--- config.mk ---
export PLATFORM = ihp-sg13g2
export DESIGN_NAME = rom256_example
export DESIGN_NICKNAME = d
export VERILOG_FILES = /design/src/rtl/rom256_example.sv
export SDC_FILE = /design/constraint.sdc
export NUM_CORES = 1
export LEC_CHECK = 0
export BUFFER_PORTS_ARGS = -buffer_cell sg13g2_buf_2
export CAP_MARGIN = 10
export CORE_AREA = 17 17 80 83
export DETAILED_ROUTE_END_ITERATION = 12
export DIE_AREA = 0 0 97 100
export HOLD_SLACK_MARGIN = 0.15
export PLACE_DENSITY = 0.54
export SYNTH_ARGS = -nofsm -noshare
export SYNTH_HDL_FRONTEND = slang
export SYNTH_SLANG_ARGS = --single-unit
--- constraint.sdc ---
create_clock -name clk -period 0.8 [get_ports clk]
set_input_delay 0.08 -clock clk [delete_from_list [all_inputs] [get_ports clk]]
set_output_delay 0.08 -clock clk [all_outputs]
set_load 0.005 [all_outputs]
--- src/rtl/rom256_example.sv ---
// Fixed 256 x 8 lookup table (nibble-swapped address XOR A5) with a registered
// data output and a registered echo of the latched address on the bidir bus.
module rom256_example (
   input  logic       clk,
   input  logic       rst_n,
   input  logic       ena,
   input  logic [7:0] ui_in,
   output logic [7:0] uo_out,
   input  logic [7:0] uio_in,
   output logic [7:0] uio_out,
   output logic [7:0] uio_oe
);

   logic [7:0] rom_data;
   logic [7:0] data_d, data_q;
   logic [7:0] addr_d, addr_q;
   logic       unused_uio;

   // The bidir bus is a pure input-less echo port; uio_in is intentionally ignored.
   assign unused_uio = ^uio_in;

   always_comb begin
      rom_data = 8'h00;
      case (ui_in)
         8'h00: rom_data = 8'hA5;  8'h01: rom_data = 8'hB5;
         8'h02: rom_data = 8'h85;  8'h03: rom_data = 8'h95;
         8'h04: rom_data = 8'hE5;  8'h05: rom_data = 8'hF5;
         8'h06: rom_data = 8'hC5;  8'h07: rom_data = 8'hD5;
         8'h08: rom_data = 8'h25;  8'h09: rom_data = 8'h35;
         8'h0A: rom_data = 8'h05;  8'h0B: rom_data = 8'h15;
         8'h0C: rom_data = 8'h65;  8'h0D: rom_data = 8'h75;
         8'h0E: rom_data = 8'h45;  8'h0F: rom_data = 8'h55;
         8'h10: rom_data = 8'hA4;  8'h11: rom_data = 8'hB4;
         8'h12: rom_data = 8'h84;  8'h13: rom_data = 8'h94;
         8'h14: rom_data = 8'hE4;  8'h15: rom_data = 8'hF4;
         8'h16: rom_data = 8'hC4;  8'h17: rom_data = 8'hD4;
         8'h18: rom_data = 8'h24;  8'h19: rom_data = 8'h34;
         8'h1A: rom_data = 8'h04;  8'h1B: rom_data = 8'h14;
         8'h1C: rom_data = 8'h64;  8'h1D: rom_data = 8'h74;
         8'h1E: rom_data = 8'h44;  8'h1F: rom_data = 8'h54;
         8'h20: rom_data = 8'hA7;  8'h21: rom_data = 8'hB7;
         8'h22: rom_data = 8'h87;  8'h23: rom_data = 8'h97;
         8'h24: rom_data = 8'hE7;  8'h25: rom_data = 8'hF7;
         8'h26: rom_data = 8'hC7;  8'h27: rom_data = 8'hD7;
         8'h28: rom_data = 8'h27;  8'h29: rom_data = 8'h37;
         8'h2A: rom_data = 8'h07;  8'h2B: rom_data = 8'h17;
         8'h2C: rom_data = 8'h67;  8'h2D: rom_data = 8'h77;
         8'h2E: rom_data = 8'h47;  8'h2F: rom_data = 8'h57;
         8'h30: rom_data = 8'hA6;  8'h31: rom_data = 8'hB6;
         8'h32: rom_data = 8'h86;  8'h33: rom_data = 8'h96;
         8'h34: rom_data = 8'hE6;  8'h35: rom_data = 8'hF6;
         8'h36: rom_data = 8'hC6;  8'h37: rom_data = 8'hD6;
         8'h38: rom_data = 8'h26;  8'h39: rom_data = 8'h36;
         8'h3A: rom_data = 8'h06;  8'h3B: rom_data = 8'h16;
         8'h3C: rom_data = 8'h66;  8'h3D: rom_data = 8'h76;
         8'h3E: rom_data = 8'h46;  8'h3F: rom_data = 8'h56;
         8'h40: rom_data = 8'hA1;  8'h41: rom_data = 8'hB1;
         8'h42: rom_data = 8'h81;  8'h43: rom_data = 8'h91;
         8'h44: rom_data = 8'hE1;  8'h45: rom_data = 8'hF1;
         8'h46: rom_data = 8'hC1;  8'h47: rom_data = 8'hD1;
         8'h48: rom_data = 8'h21;  8'h49: rom_data = 8'h31;
         8'h4A: rom_data = 8'h01;  8'h4B: rom_data = 8'h11;
         8'h4C: rom_data = 8'h61;  8'h4D: rom_data = 8'h71;
         8'h4E: rom_data = 8'h41;  8'h4F: rom_data = 8'h51;
         8'h50: rom_data = 8'hA0;  8'h51: rom_data = 8'hB0;
         8'h52: rom_data = 8'h80;  8'h53: rom_data = 8'h90;
         8'h54: rom_data = 8'hE0;  8'h55: rom_data = 8'hF0;
         8'h56: rom_data = 8'hC0;  8'h57: rom_data = 8'hD0;
         8'h58: rom_data = 8'h20;  8'h59: rom_data = 8'h30;
         8'h5A: rom_data = 8'h00;  8'h5B: rom_data = 8'h10;
         8'h5C: rom_data = 8'h60;  8'h5D: rom_data = 8'h70;
         8'h5E: rom_data = 8'h40;  8'h5F: rom_data = 8'h50;
         8'h60: rom_data = 8'hA3;  8'h61: rom_data = 8'hB3;
         8'h62: rom_data = 8'h83;  8'h63: rom_data = 8'h93;
         8'h64: rom_data = 8'hE3;  8'h65: rom_data = 8'hF3;
         8'h66: rom_data = 8'hC3;  8'h67: rom_data = 8'hD3;
         8'h68: rom_data = 8'h23;  8'h69: rom_data = 8'h33;
         8'h6A: rom_data = 8'h03;  8'h6B: rom_data = 8'h13;
         8'h6C: rom_data = 8'h63;  8'h6D: rom_data = 8'h73;
         8'h6E: rom_data = 8'h43;  8'h6F: rom_data = 8'h53;
         8'h70: rom_data = 8'hA2;  8'h71: rom_data = 8'hB2;
         8'h72: rom_data = 8'h82;  8'h73: rom_data = 8'h92;
         8'h74: rom_data = 8'hE2;  8'h75: rom_data = 8'hF2;
         8'h76: rom_data = 8'hC2;  8'h77: rom_data = 8'hD2;
         8'h78: rom_data = 8'h22;  8'h79: rom_data = 8'h32;
         8'h7A: rom_data = 8'h02;  8'h7B: rom_data = 8'h12;
         8'h7C: rom_data = 8'h62;  8'h7D: rom_data = 8'h72;
         8'h7E: rom_data = 8'h42;  8'h7F: rom_data = 8'h52;
         8'h80: rom_data = 8'hAD;  8'h81: rom_data = 8'hBD;
         8'h82: rom_data = 8'h8D;  8'h83: rom_data = 8'h9D;
         8'h84: rom_data = 8'hED;  8'h85: rom_data = 8'hFD;
         8'h86: rom_data = 8'hCD;  8'h87: rom_data = 8'hDD;
         8'h88: rom_data = 8'h2D;  8'h89: rom_data = 8'h3D;
         8'h8A: rom_data = 8'h0D;  8'h8B: rom_data = 8'h1D;
         8'h8C: rom_data = 8'h6D;  8'h8D: rom_data = 8'h7D;
         8'h8E: rom_data = 8'h4D;  8'h8F: rom_data = 8'h5D;
         8'h90: rom_data = 8'hAC;  8'h91: rom_data = 8'hBC;
         8'h92: rom_data = 8'h8C;  8'h93: rom_data = 8'h9C;
         8'h94: rom_data = 8'hEC;  8'h95: rom_data = 8'hFC;
         8'h96: rom_data = 8'hCC;  8'h97: rom_data = 8'hDC;
         8'h98: rom_data = 8'h2C;  8'h99: rom_data = 8'h3C;
         8'h9A: rom_data = 8'h0C;  8'h9B: rom_data = 8'h1C;
         8'h9C: rom_data = 8'h6C;  8'h9D: rom_data = 8'h7C;
         8'h9E: rom_data = 8'h4C;  8'h9F: rom_data = 8'h5C;
         8'hA0: rom_data = 8'hAF;  8'hA1: rom_data = 8'hBF;
         8'hA2: rom_data = 8'h8F;  8'hA3: rom_data = 8'h9F;
         8'hA4: rom_data = 8'hEF;  8'hA5: rom_data = 8'hFF;
         8'hA6: rom_data = 8'hCF;  8'hA7: rom_data = 8'hDF;
         8'hA8: rom_data = 8'h2F;  8'hA9: rom_data = 8'h3F;
         8'hAA: rom_data = 8'h0F;  8'hAB: rom_data = 8'h1F;
         8'hAC: rom_data = 8'h6F;  8'hAD: rom_data = 8'h7F;
         8'hAE: rom_data = 8'h4F;  8'hAF: rom_data = 8'h5F;
         8'hB0: rom_data = 8'hAE;  8'hB1: rom_data = 8'hBE;
         8'hB2: rom_data = 8'h8E;  8'hB3: rom_data = 8'h9E;
         8'hB4: rom_data = 8'hEE;  8'hB5: rom_data = 8'hFE;
         8'hB6: rom_data = 8'hCE;  8'hB7: rom_data = 8'hDE;
         8'hB8: rom_data = 8'h2E;  8'hB9: rom_data = 8'h3E;
         8'hBA: rom_data = 8'h0E;  8'hBB: rom_data = 8'h1E;
         8'hBC: rom_data = 8'h6E;  8'hBD: rom_data = 8'h7E;
         8'hBE: rom_data = 8'h4E;  8'hBF: rom_data = 8'h5E;
         8'hC0: rom_data = 8'hA9;  8'hC1: rom_data = 8'hB9;
         8'hC2: rom_data = 8'h89;  8'hC3: rom_data = 8'h99;
         8'hC4: rom_data = 8'hE9;  8'hC5: rom_data = 8'hF9;
         8'hC6: rom_data = 8'hC9;  8'hC7: rom_data = 8'hD9;
         8'hC8: rom_data = 8'h29;  8'hC9: rom_data = 8'h39;
         8'hCA: rom_data = 8'h09;  8'hCB: rom_data = 8'h19;
         8'hCC: rom_data = 8'h69;  8'hCD: rom_data = 8'h79;
         8'hCE: rom_data = 8'h49;  8'hCF: rom_data = 8'h59;
         8'hD0: rom_data = 8'hA8;  8'hD1: rom_data = 8'hB8;
         8'hD2: rom_data = 8'h88;  8'hD3: rom_data = 8'h98;
         8'hD4: rom_data = 8'hE8;  8'hD5: rom_data = 8'hF8;
         8'hD6: rom_data = 8'hC8;  8'hD7: rom_data = 8'hD8;
         8'hD8: rom_data = 8'h28;  8'hD9: rom_data = 8'h38;
         8'hDA: rom_data = 8'h08;  8'hDB: rom_data = 8'h18;
         8'hDC: rom_data = 8'h68;  8'hDD: rom_data = 8'h78;
         8'hDE: rom_data = 8'h48;  8'hDF: rom_data = 8'h58;
         8'hE0: rom_data = 8'hAB;  8'hE1: rom_data = 8'hBB;
         8'hE2: rom_data = 8'h8B;  8'hE3: rom_data = 8'h9B;
         8'hE4: rom_data = 8'hEB;  8'hE5: rom_data = 8'hFB;
         8'hE6: rom_data = 8'hCB;  8'hE7: rom_data = 8'hDB;
         8'hE8: rom_data = 8'h2B;  8'hE9: rom_data = 8'h3B;
         8'hEA: rom_data = 8'h0B;  8'hEB: rom_data = 8'h1B;
         8'hEC: rom_data = 8'h6B;  8'hED: rom_data = 8'h7B;
         8'hEE: rom_data = 8'h4B;  8'hEF: rom_data = 8'h5B;
         8'hF0: rom_data = 8'hAA;  8'hF1: rom_data = 8'hBA;
         8'hF2: rom_data = 8'h8A;  8'hF3: rom_data = 8'h9A;
         8'hF4: rom_data = 8'hEA;  8'hF5: rom_data = 8'hFA;
         8'hF6: rom_data = 8'hCA;  8'hF7: rom_data = 8'hDA;
         8'hF8: rom_data = 8'h2A;  8'hF9: rom_data = 8'h3A;
         8'hFA: rom_data = 8'h0A;  8'hFB: rom_data = 8'h1A;
         8'hFC: rom_data = 8'h6A;  8'hFD: rom_data = 8'h7A;
         8'hFE: rom_data = 8'h4A;  8'hFF: rom_data = 8'h5A;
         default: rom_data = 8'h00;
      endcase
   end

   always_comb begin
      data_d = data_q;
      addr_d = addr_q;
      if (ena) begin
         data_d = rom_data;
         addr_d = ui_in;
      end
   end

   // The reset port keeps its harness name but is active-high and synchronous.
   always_ff @(posedge clk) begin
      if (rst_n) begin
         data_q <= 8'h00;
         addr_q <= 8'h00;
      end else begin
         data_q <= data_d;
         addr_q <= addr_d;
      end
   end

   assign uo_out  = data_q;
   assign uio_out = addr_q;
   assign uio_oe  = 8'hFF;

endmodule

==> out/qor.txt, run 1 <==
final setup TNS -> 0 ps
TAP cells -> 0
Cell Rows -> 16
CTS Buf Count -> 3
Final Setup Violations -> 0
# DRC -> 0
CTS Buffer Depth -> 2
hold worst-path end -> uo_out[0]
total leakage power -> 143 nW
Synth Register Bits -> 12
Seq/Total Area, Yosys -> 53.9%
synth top area cells -> dfrbpq_1 54%, a21oi_2 11%, nand2b_1 10%
Worst Tran Pin Value -> 161 ps
min-delay worst type -> in -> reg
Relative slew margins -> 93.6%
CP startpoint kind -> input port
arrival time at the worst endpoint -> 820 ps
Cells on Worst Hold Path -> 4
status -> complete, no violations
initial antenna violation count -> 0
Ports -> 43
R2R Path Start -> uo_out[4]
r2r setup slk -> 310 ps
Max rail drop VDD -> 3.58 mV
clock-pin slew on the worst setup and hold paths -> 70 ps
placed cell area -> 1350 µm²
crit-path max FO -> 8
cells on worst reg2reg path -> 2
skew final -> 0 ps
Syn-to-layout area delta -> 42.8%
Global Route Usage Sum -> 3.49%
CP endpoint kind -> flop
Root Buffer -> buf_2
RSZ-0062 raised after global routing -> false
max-slew violations -> 0
max-fanout violation count -> 0
fmax -> 1290 MHz
Gates resized, CTS repair -> 0
worst endpoint required time -> 840 ps
Max Cap Viol -> 0
final hold violation count -> 0
leading cell types by count after synthesis -> 12 x buf_1, 12 x dfrbpq_1, 12 x nand2b_1
hold wc startpoint -> ena
Synth Instances -> 64
Avg Cell Area, Syn -> 17.0 µm²
CTS tree -> done
Final Cycle Share -> 96.9%
die area -> 9700 µm²
vias in the first global route -> 491
core area -> 3770 µm²
routed len/inst -> 20.6 µm
Die X -> 97 µm
pwr/cell area -> 771 nW/µm²
fin crit period -> 775 ps
fin area -> 1560 µm²
Synth Cell Area -> 1090 µm²
top-area cell type share of the netlist area -> 53.9%
Die Ht -> 100 µm
share of layout cells above drive strength 1 -> 33.0%
clk sinks -> 12
largest net degree at the start of global routing -> 9
DP HPWL -> 1.78 mm
worst skew pair latency -> 170 ps
GP Congestion -> 0.495
number of buffers added on ports -> 26
H-tree levels -> 1
top_reg_cell synth -> dfrbpq_1
Synth warnings -> 1
GRT overflow -> 0
final wirelength -> 2.31 mm
Detailed Route Iter0 Violations -> 31
critical path class -> in -> reg
vias -> 485
vias per inst -> 4.33
Starting Density -> 28.9%
distinct cell type count after synthesis -> 12
Pre-antenna DRT Iters -> 3
Yosys top cell by area -> dfrbpq_1
Final ANT Viol Nets -> 0
reg2reg end -> uo_out[4]
Final nets -> 133
first-pass GRT wire length -> 3.42 mm
n_diodes -> 0
## sequential cells by signal, indices dropped and copies added (netlist names)
| name | flops |
|---|---|
| uo_out | 8 |
| uio_out | 4 |
## through the flow
stage / util (%) / std cells / hold WS [ps] / total power (W) / worst slack, ps
after floorplan: - / 83 / 139 / 0.000943 / 367
after global placement: 35.8 / 98 / 258 / 0.000984 / 186
after detailed placement: 35.8 / 98 / 266 / 0.000986 / 181
after CTS: 41.3 / 112 / 222 / 0.00121 / 29.9
after global routing: 41.3 / 112 / 220 / 0.00125 / 16.8
final: 41.3 / 112 / 228 / 0.00120 / 24.6
## cell families after synthesis
group	synth area share, %
simple gates	20.0
other cells	0.666
flops	53.9
compound gates	12.3
buf+inv	13.1
## per-layer routing
| metal | share of wire (%) | global-route usage, % | up-vias | wire [µm] |
|---|---|---|---|---|
| Metal1 | - | - | 279 | - |
| Metal2 | 60 | 9.43 | 204 | 1390 |
| Metal3 | 39 | 5.17 | 2 | 911 |
| Metal4 | 0.30 | 0 | 0 | 7 |
| Metal5 | 0 | 0 | - | 0 |
## report_power, final
part | switching, W | total [W] | internal, W
logic | 0.0000645 | 0.000153 | 0.0000882
registers | 0.0000107 | 0.000851 | 0.000841
clock network | 0.000121 | 0.000196 | 0.0000752
total | 0.000196 | 0.00120 | 0.00100
## worst max-delay path: stages
cell and delay (ps):
dlygate4sd3_1 360, buf_2 130, buf_1 160, a21oi_2 80
## how the worst max path moves through the flow
stage / start / endpoint / slack [ps] / cells after the start
2_1_floorplan: uo_out[1] / uo_out[1] / 370 / 2
3_3_place_gp: ena / uo_out[4] / 190 / 4
3_5_place_dp: ena / uo_out[4] / 180 / 4
4_1_cts: rst_n / uio_out[4] / 30 / 4
5_1_grt: rst_n / uio_out[4] / 20 / 4
6_report: rst_n / uio_out[4] / 20 / 4
## cells in the final DEF, fill, tap and decap left out, drive strengths merged
cell type,n
nor3,2
dfrbpq,12
buf,33
nand2b,12
tiehi,20
nor2,2
nand2,8
and2,2
a21oi,10
dlygate4sd3,11
## cell type report
class,count,area [µm²]
Tie cell,20,145
Sequential cell,12,588
Fill cell,260,2220
Timing Repair Buffer,41,445
Clock buffer,3,27.2
Multi-Input combinational cell,36,352
## what timing repair did
item,in CTS,in global routing
setup endpoints to repair,0,0
setup buffers,0,0
hold buffers,11,0
endpoints found under the hold margin,12,0
Note: power is estimated with default switching activity, not from simulation.
==> run 2, diff against run 1 <==
==> constraint.sdc (replaced) <==
create_clock -name clk -period 0.9 [get_ports clk]
set_input_delay 0.09 -clock clk [delete_from_list [all_inputs] [get_ports clk]]
set_output_delay 0.09 -clock clk [all_outputs]
set_load 0.005 [all_outputs]
==> run 2 against run 1 <==
  * Sequential power shrank 11%
  * Total power shrank 11%
  * Non-clock buffer count shrank 1
  * Clock skew is the same
  * Critical endpoint is now uo_out[4]
  * Highest routed layer unchanged
==> out/qor.txt, run 2 (synthesized netlist as in run 1, its figures left out) <==
internal power -> 0.000890 W
post-CTS setup buffers -> 0
share of layout cells above drive strength 1 -> 33.3%
commonest non-fill, non-tap cell in the layout -> buf_2
Metal3 WL -> 894 µm
largest net degree at the start of global routing -> 9
vias per inst -> 4.28
Cells on Worst Hold Path -> 2
Die X -> 97 µm
CTS Buf Count -> 3
Starting Density -> 28.9%
Relative slew margins -> 93.7%
total leakage power -> 146 nW
wl on Metal2 -> 1.34 mm
# DRC -> 0
Die Ht -> 100 µm
first-pass GRT wire length -> 3.36 mm
reg2reg end -> uio_out[4]
Gates resized, CTS repair -> 0
cell chain of the critical path -> dlygate4sd3_1 -> buf_2 -> buf_1 -> nand2b_1 -> a21oi_2
Max stage delay cell, worst path -> dlygate4sd3_1
CP startpoint kind -> input port
GP Congestion -> 0.494
crit-path max cell delay -> 360 ps
r2r setup slk -> 420 ps
RSZ-0062 raised after global routing -> false
final hold violation count -> 0
arrival time at the worst endpoint -> 890 ps
die area -> 9700 µm²
Final Setup Violations -> 0
max-fanout violation count -> 0
Net Sw Power -> 0.000172 W
critical path class -> in -> reg
clk sinks -> 12
min-delay worst type -> reg -> reg
max-slew violations -> 0
Final ANT Viol Nets -> 0
pwr/cell area -> 689 nW/µm²
number of buffers added on ports -> 26
vias in the first global route -> 507
status -> complete, no violations
switching share of power -> 16.2%
cells on worst reg2reg path -> 2
Root Buffer -> buf_2
TAP cells -> 0
skew final -> 0 ps
Detailed Route Iter0 Violations -> 20
worst skew pair latency -> 160 ps
max FFs per register -> 8
Pre-antenna DRT Iters -> 3
CP endpoint kind -> flop
Max Cap Viol -> 0
Placement Setup Slack -> 270 ps
vias -> 475
fin crit period -> 846 ps
n_diodes -> 0
final wirelength -> 2.27 mm
Worst Tran Pin Value -> 158 ps
Hold WS -> 312 ps
Comb pwr share -> 12.5%
hold worst-path end -> uo_out[7]
crit-path max FO -> 8
Syn-to-layout area delta -> 41.3%
sequential share of power -> 71.3%
hold bufs inserted after CTS -> 10
CTS tree -> done
worst endpoint required time -> 950 ps
Metal4 routed WL -> 34 µm
Global Route Usage Sum -> 3.39%
Cell Rows -> 16
final setup TNS -> 0 ps
Ports -> 43
clock group share of total power -> 16.2%
core area -> 3770 µm²
Final nets -> 132
final setup margin -> 54.2 ps
Final Cycle Share -> 94.0%
fmax -> 1180 MHz
routed len/inst -> 20.4 µm
initial antenna violation count -> 0
R2R Path Start -> uio_out[4]
hold wc startpoint -> uo_out[7]
clock-pin slew on the worst setup and hold paths -> 70 ps
H-tree levels -> 1
GRT overflow -> 0
most frequent cells in the layout -> 29 x buf_2, 20 x tiehi, 12 x nand2b_1, 12 x dfrbpq_1, 10 x dlygate4sd3_1
DP HPWL -> 1.76 mm
Max rail drop VDD -> 4.38 mV
CTS Buffer Depth -> 2
-- run 2: cell count changes in the layout (fill, tap and decap cells not counted) --
cell and change:
dlygate4sd3_1 -1
-- run 2: final cells by class --
cell class / count / area, µm²
clock buffers: 3 / 27.2
tie cells: 20 / 145
flip-flops and latches: 12 / 588
fillers: 251 / 2230
multi-input cells: 36 / 352
repair buffers: 40 / 428
-- run 2: worst max path at each step --
| stage | depth (start not counted) | slack, ps | from | endpoint |
|---|---|---|---|---|
| CTS | 5 | 70 | ena | uo_out[4] |
| finish | 5 | 50 | ena | uo_out[4] |
| global route | 5 | 10 | ena | uo_out[6] |
| global placement | 4 | 280 | ena | uo_out[4] |
| detailed placement | 4 | 270 | ena | uo_out[4] |
| floorplan | 2 | 470 | uo_out[1] | uo_out[1] |
-- run 2: metal layers --
layer	GRT usage (%)	part of all wire [%]	vias up
Metal5	0	0	-
Metal4	0	1.5	0
Metal3	4.79	39	6
Metal2	9.48	59	193
Metal1	-	-	276
-- run 2: per-stage QoR --
step                      std cells  total power, W  util [%]  cell area, µm²
after detailed placement         98        0.000876      35.8            1350
after floorplan                  83        0.000838         -            1230
after CTS                       111         0.00107      40.8            1540
after global placement           98        0.000874      35.8            1350
after global routing            111         0.00111      40.8            1540
final                           111         0.00106      40.8            1540
-- run 2: power groups by stage --
stage	logic, W	registers [W]	clock network [W]
floorplan	0.0000683	0.000770	0
global placement	0.000105	0.000770	0
detailed placement	0.000105	0.000771	0
CTS	0.000133	0.000757	0.000180
global route	0.000147	0.000757	0.000203
finish	0.000133	0.000757	0.000172
-- run 2: critical path: cells and delay by family --
family          cells  cell delay (ps)
buf+inv             3              600
compound gates      1               70
simple gates        1              120
==> run 3, diff against run 2 <==
--- a/config.mk
+++ b/config.mk
@@ -11,7 +11,7 @@
 export DETAILED_ROUTE_END_ITERATION = 12
 export DIE_AREA = 0 0 97 100
 export HOLD_SLACK_MARGIN = 0.15
-export PLACE_DENSITY = 0.54
+export PLACE_DENSITY_LB_ADDON = 0.05
 export SYNTH_ARGS = -nofsm -noshare
 export SYNTH_HDL_FRONTEND = slang
 export SYNTH_SLANG_ARGS = --single-unit
==> run 3 against run 2 <==
  * First-iteration DRC count decreased by 60%
  * Global-route usage about the same
  * Core utilization unchanged
  * Sequential share of layout area unchanged
  * Fmax increased by 0.14%
  * Setup slack improved by 1.2 ps
  * Via count decreased by 1.3%
  * Clock power about the same
  * Combinational power about the same
  * Critical path type unchanged
  * Critical endpoint is now uio_out[1]
  * Largest cell class unchanged
  * Largest power group unchanged
  * Highest routed layer unchanged
==> out/qor.txt, run 3 (synthesized netlist as in run 1, its figures left out) <==
status -> complete, no violations
number of buffers added on ports -> 26
min-delay worst type -> reg -> reg
largest net degree at the start of global routing -> 9
hold bufs inserted after CTS -> 10
routed len/inst -> 19.1 µm
vias per inst -> 4.23
critical path class -> in -> reg
fmax -> 1180 MHz
Root Buffer -> buf_2
Final nets -> 132
internal power -> 0.000890 W
Most Crowded Layer GR -> Metal2
clock-pin slew on the worst setup and hold paths -> 70 ps
CP endpoint kind -> flop
Global Route Usage Sum -> 3.34%
Placement Setup Slack -> 266 ps
Metal2 Usage GRT -> 7.51%
DP HPWL -> 1.68 mm
final wirelength -> 2.12 mm
fin crit period -> 845 ps
initial antenna violation count -> 0
cells on worst reg2reg path -> 2
Multi-input gate area -> 352 µm²
Syn-to-layout area delta -> 41.3%
Hold WS -> 313 ps
share of layout cells above drive strength 1 -> 33.3%
vias -> 469
placed cell area -> 1350 µm²
max-fanout violation count -> 0
hold wc startpoint -> uo_out[7]
Cells on Worst Hold Path -> 2
CTS Buf Count -> 3
CTS tree -> done
Relative slew margins -> 94.7%
vias in the first global route -> 544
Final Cycle Share -> 93.9%
worst endpoint required time -> 950 ps
hold worst-path end -> uo_out[7]
post-CTS setup buffers -> 0
core area -> 3770 µm²
Ports -> 43
Max rail drop VDD -> 4.25 mV
Final ANT Viol Nets -> 0
# fillers -> 253
Cell Rows -> 16
die area -> 9700 µm²
Max Cap Viol -> 0
GRT overflow -> 0
cell chain of the critical path -> dlygate4sd3_1 -> buf_2 -> buf_1 -> nand2b_1 -> a21oi_2
Detailed Route Iter0 Violations -> 8
n_diodes -> 0
final hold violation count -> 0
CP startpoint kind -> input port
Max stage delay cell, worst path -> dlygate4sd3_1
switching share of power -> 16.2%
max-slew violations -> 0
Die Ht -> 100 µm
r2r setup slk -> 430 ps
Pre-antenna DRT Iters -> 3
clock group share of total power -> 16.4%
Reg area -> 588 µm²
crit-path max FO -> 8
skew final -> 0 ps
total leakage power -> 147 nW
crit-path max cell delay -> 360 ps
Worst Tran Pin Value -> 133 ps
Die X -> 97 µm
Metal3 usage -> 6.04%
final setup margin -> 55.3 ps
reg2reg end -> uo_out[1]
Gates resized, CTS repair -> 0
sequential share of power -> 71.2%
H-tree levels -> 1
Starting Density -> 28.9%
RSZ-0062 raised after global routing -> false
max FFs per register -> 8
arrival time at the worst endpoint -> 890 ps
R2R Path Start -> uo_out[1]
GP Congestion -> 0.505
Net Sw Power -> 0.000172 W
# DRC -> 0
pwr/cell area -> 689 nW/µm²
first-pass GRT wire length -> 3.28 mm
TAP cells -> 0
CTS Buffer Depth -> 2
worst skew pair latency -> 160 ps
commonest non-fill, non-tap cell in the layout -> buf_2
final setup TNS -> 0 ps
Comb pwr share -> 12.4%
Final Setup Violations -> 0
most frequent cells in the layout -> 29 x buf_2, 20 x tiehi, 12 x nand2b_1, 12 x dfrbpq_1, 10 x dlygate4sd3_1
fin area -> 1540 µm²
clk sinks -> 12
Metal4 Track Usage GR -> 0%
-- run 3: cell counts in the layout (fill, tap and decap cells not counted) --
Identical to the previous run, type by type.
-- run 3: per-stage QoR --
step,utilization [%],cells,power [W]
global placement,35.8,98,0.000875
CTS,40.8,111,0.00107
global route,40.8,111,0.00112
finish,40.8,111,0.00106
floorplan,-,83,0.000838
detailed placement,35.8,98,0.000875
-- run 3: how the worst max path moves through the flow --
stage	from	end	slack, ps	cells after the start
6_report	ena	uio_out[1]	60	5
4_1_cts	ena	uo_out[6]	80	5
3_5_place_dp	ena	uo_out[6]	270	4
2_1_floorplan	uo_out[1]	uo_out[1]	470	2
5_1_grt	ena	uio_out[6]	20	5
3_3_place_gp	ena	uio_out[4]	260	4
-- run 3: metal layers --
layer	up-vias	part of all wire, %	wire length, µm
Metal1	275	-	-
Metal2	192	48	1010
Metal3	2	52	1110
Metal4	0	0.094	2
Metal5	-	0	0
-- run 3: worst max-delay path: cells and delay by family --
kind	cells	cell delay [ps]
compound gates	1	70
simple gates	1	120
buf+inv	3	610
-- run 3: area by class of cell --
class,count,area share (%)
multi-input cells,36,22.9
flip-flops and latches,12,38.2
tie cells,20,9.42
repair buffers,40,27.8
clock buffers,3,1.77
-- run 3: power by group through the flow --
stage	Sequential [W]	Combinational (W)	Clock, W
6_report	0.000757	0.000131	0.000174
5_1_grt	0.000755	0.000146	0.000214
4_1_cts	0.000756	0.000131	0.000186
3_5_place_dp	0.000771	0.000105	0
3_3_place_gp	0.000770	0.000105	0
2_1_floorplan	0.000770	0.0000683	0
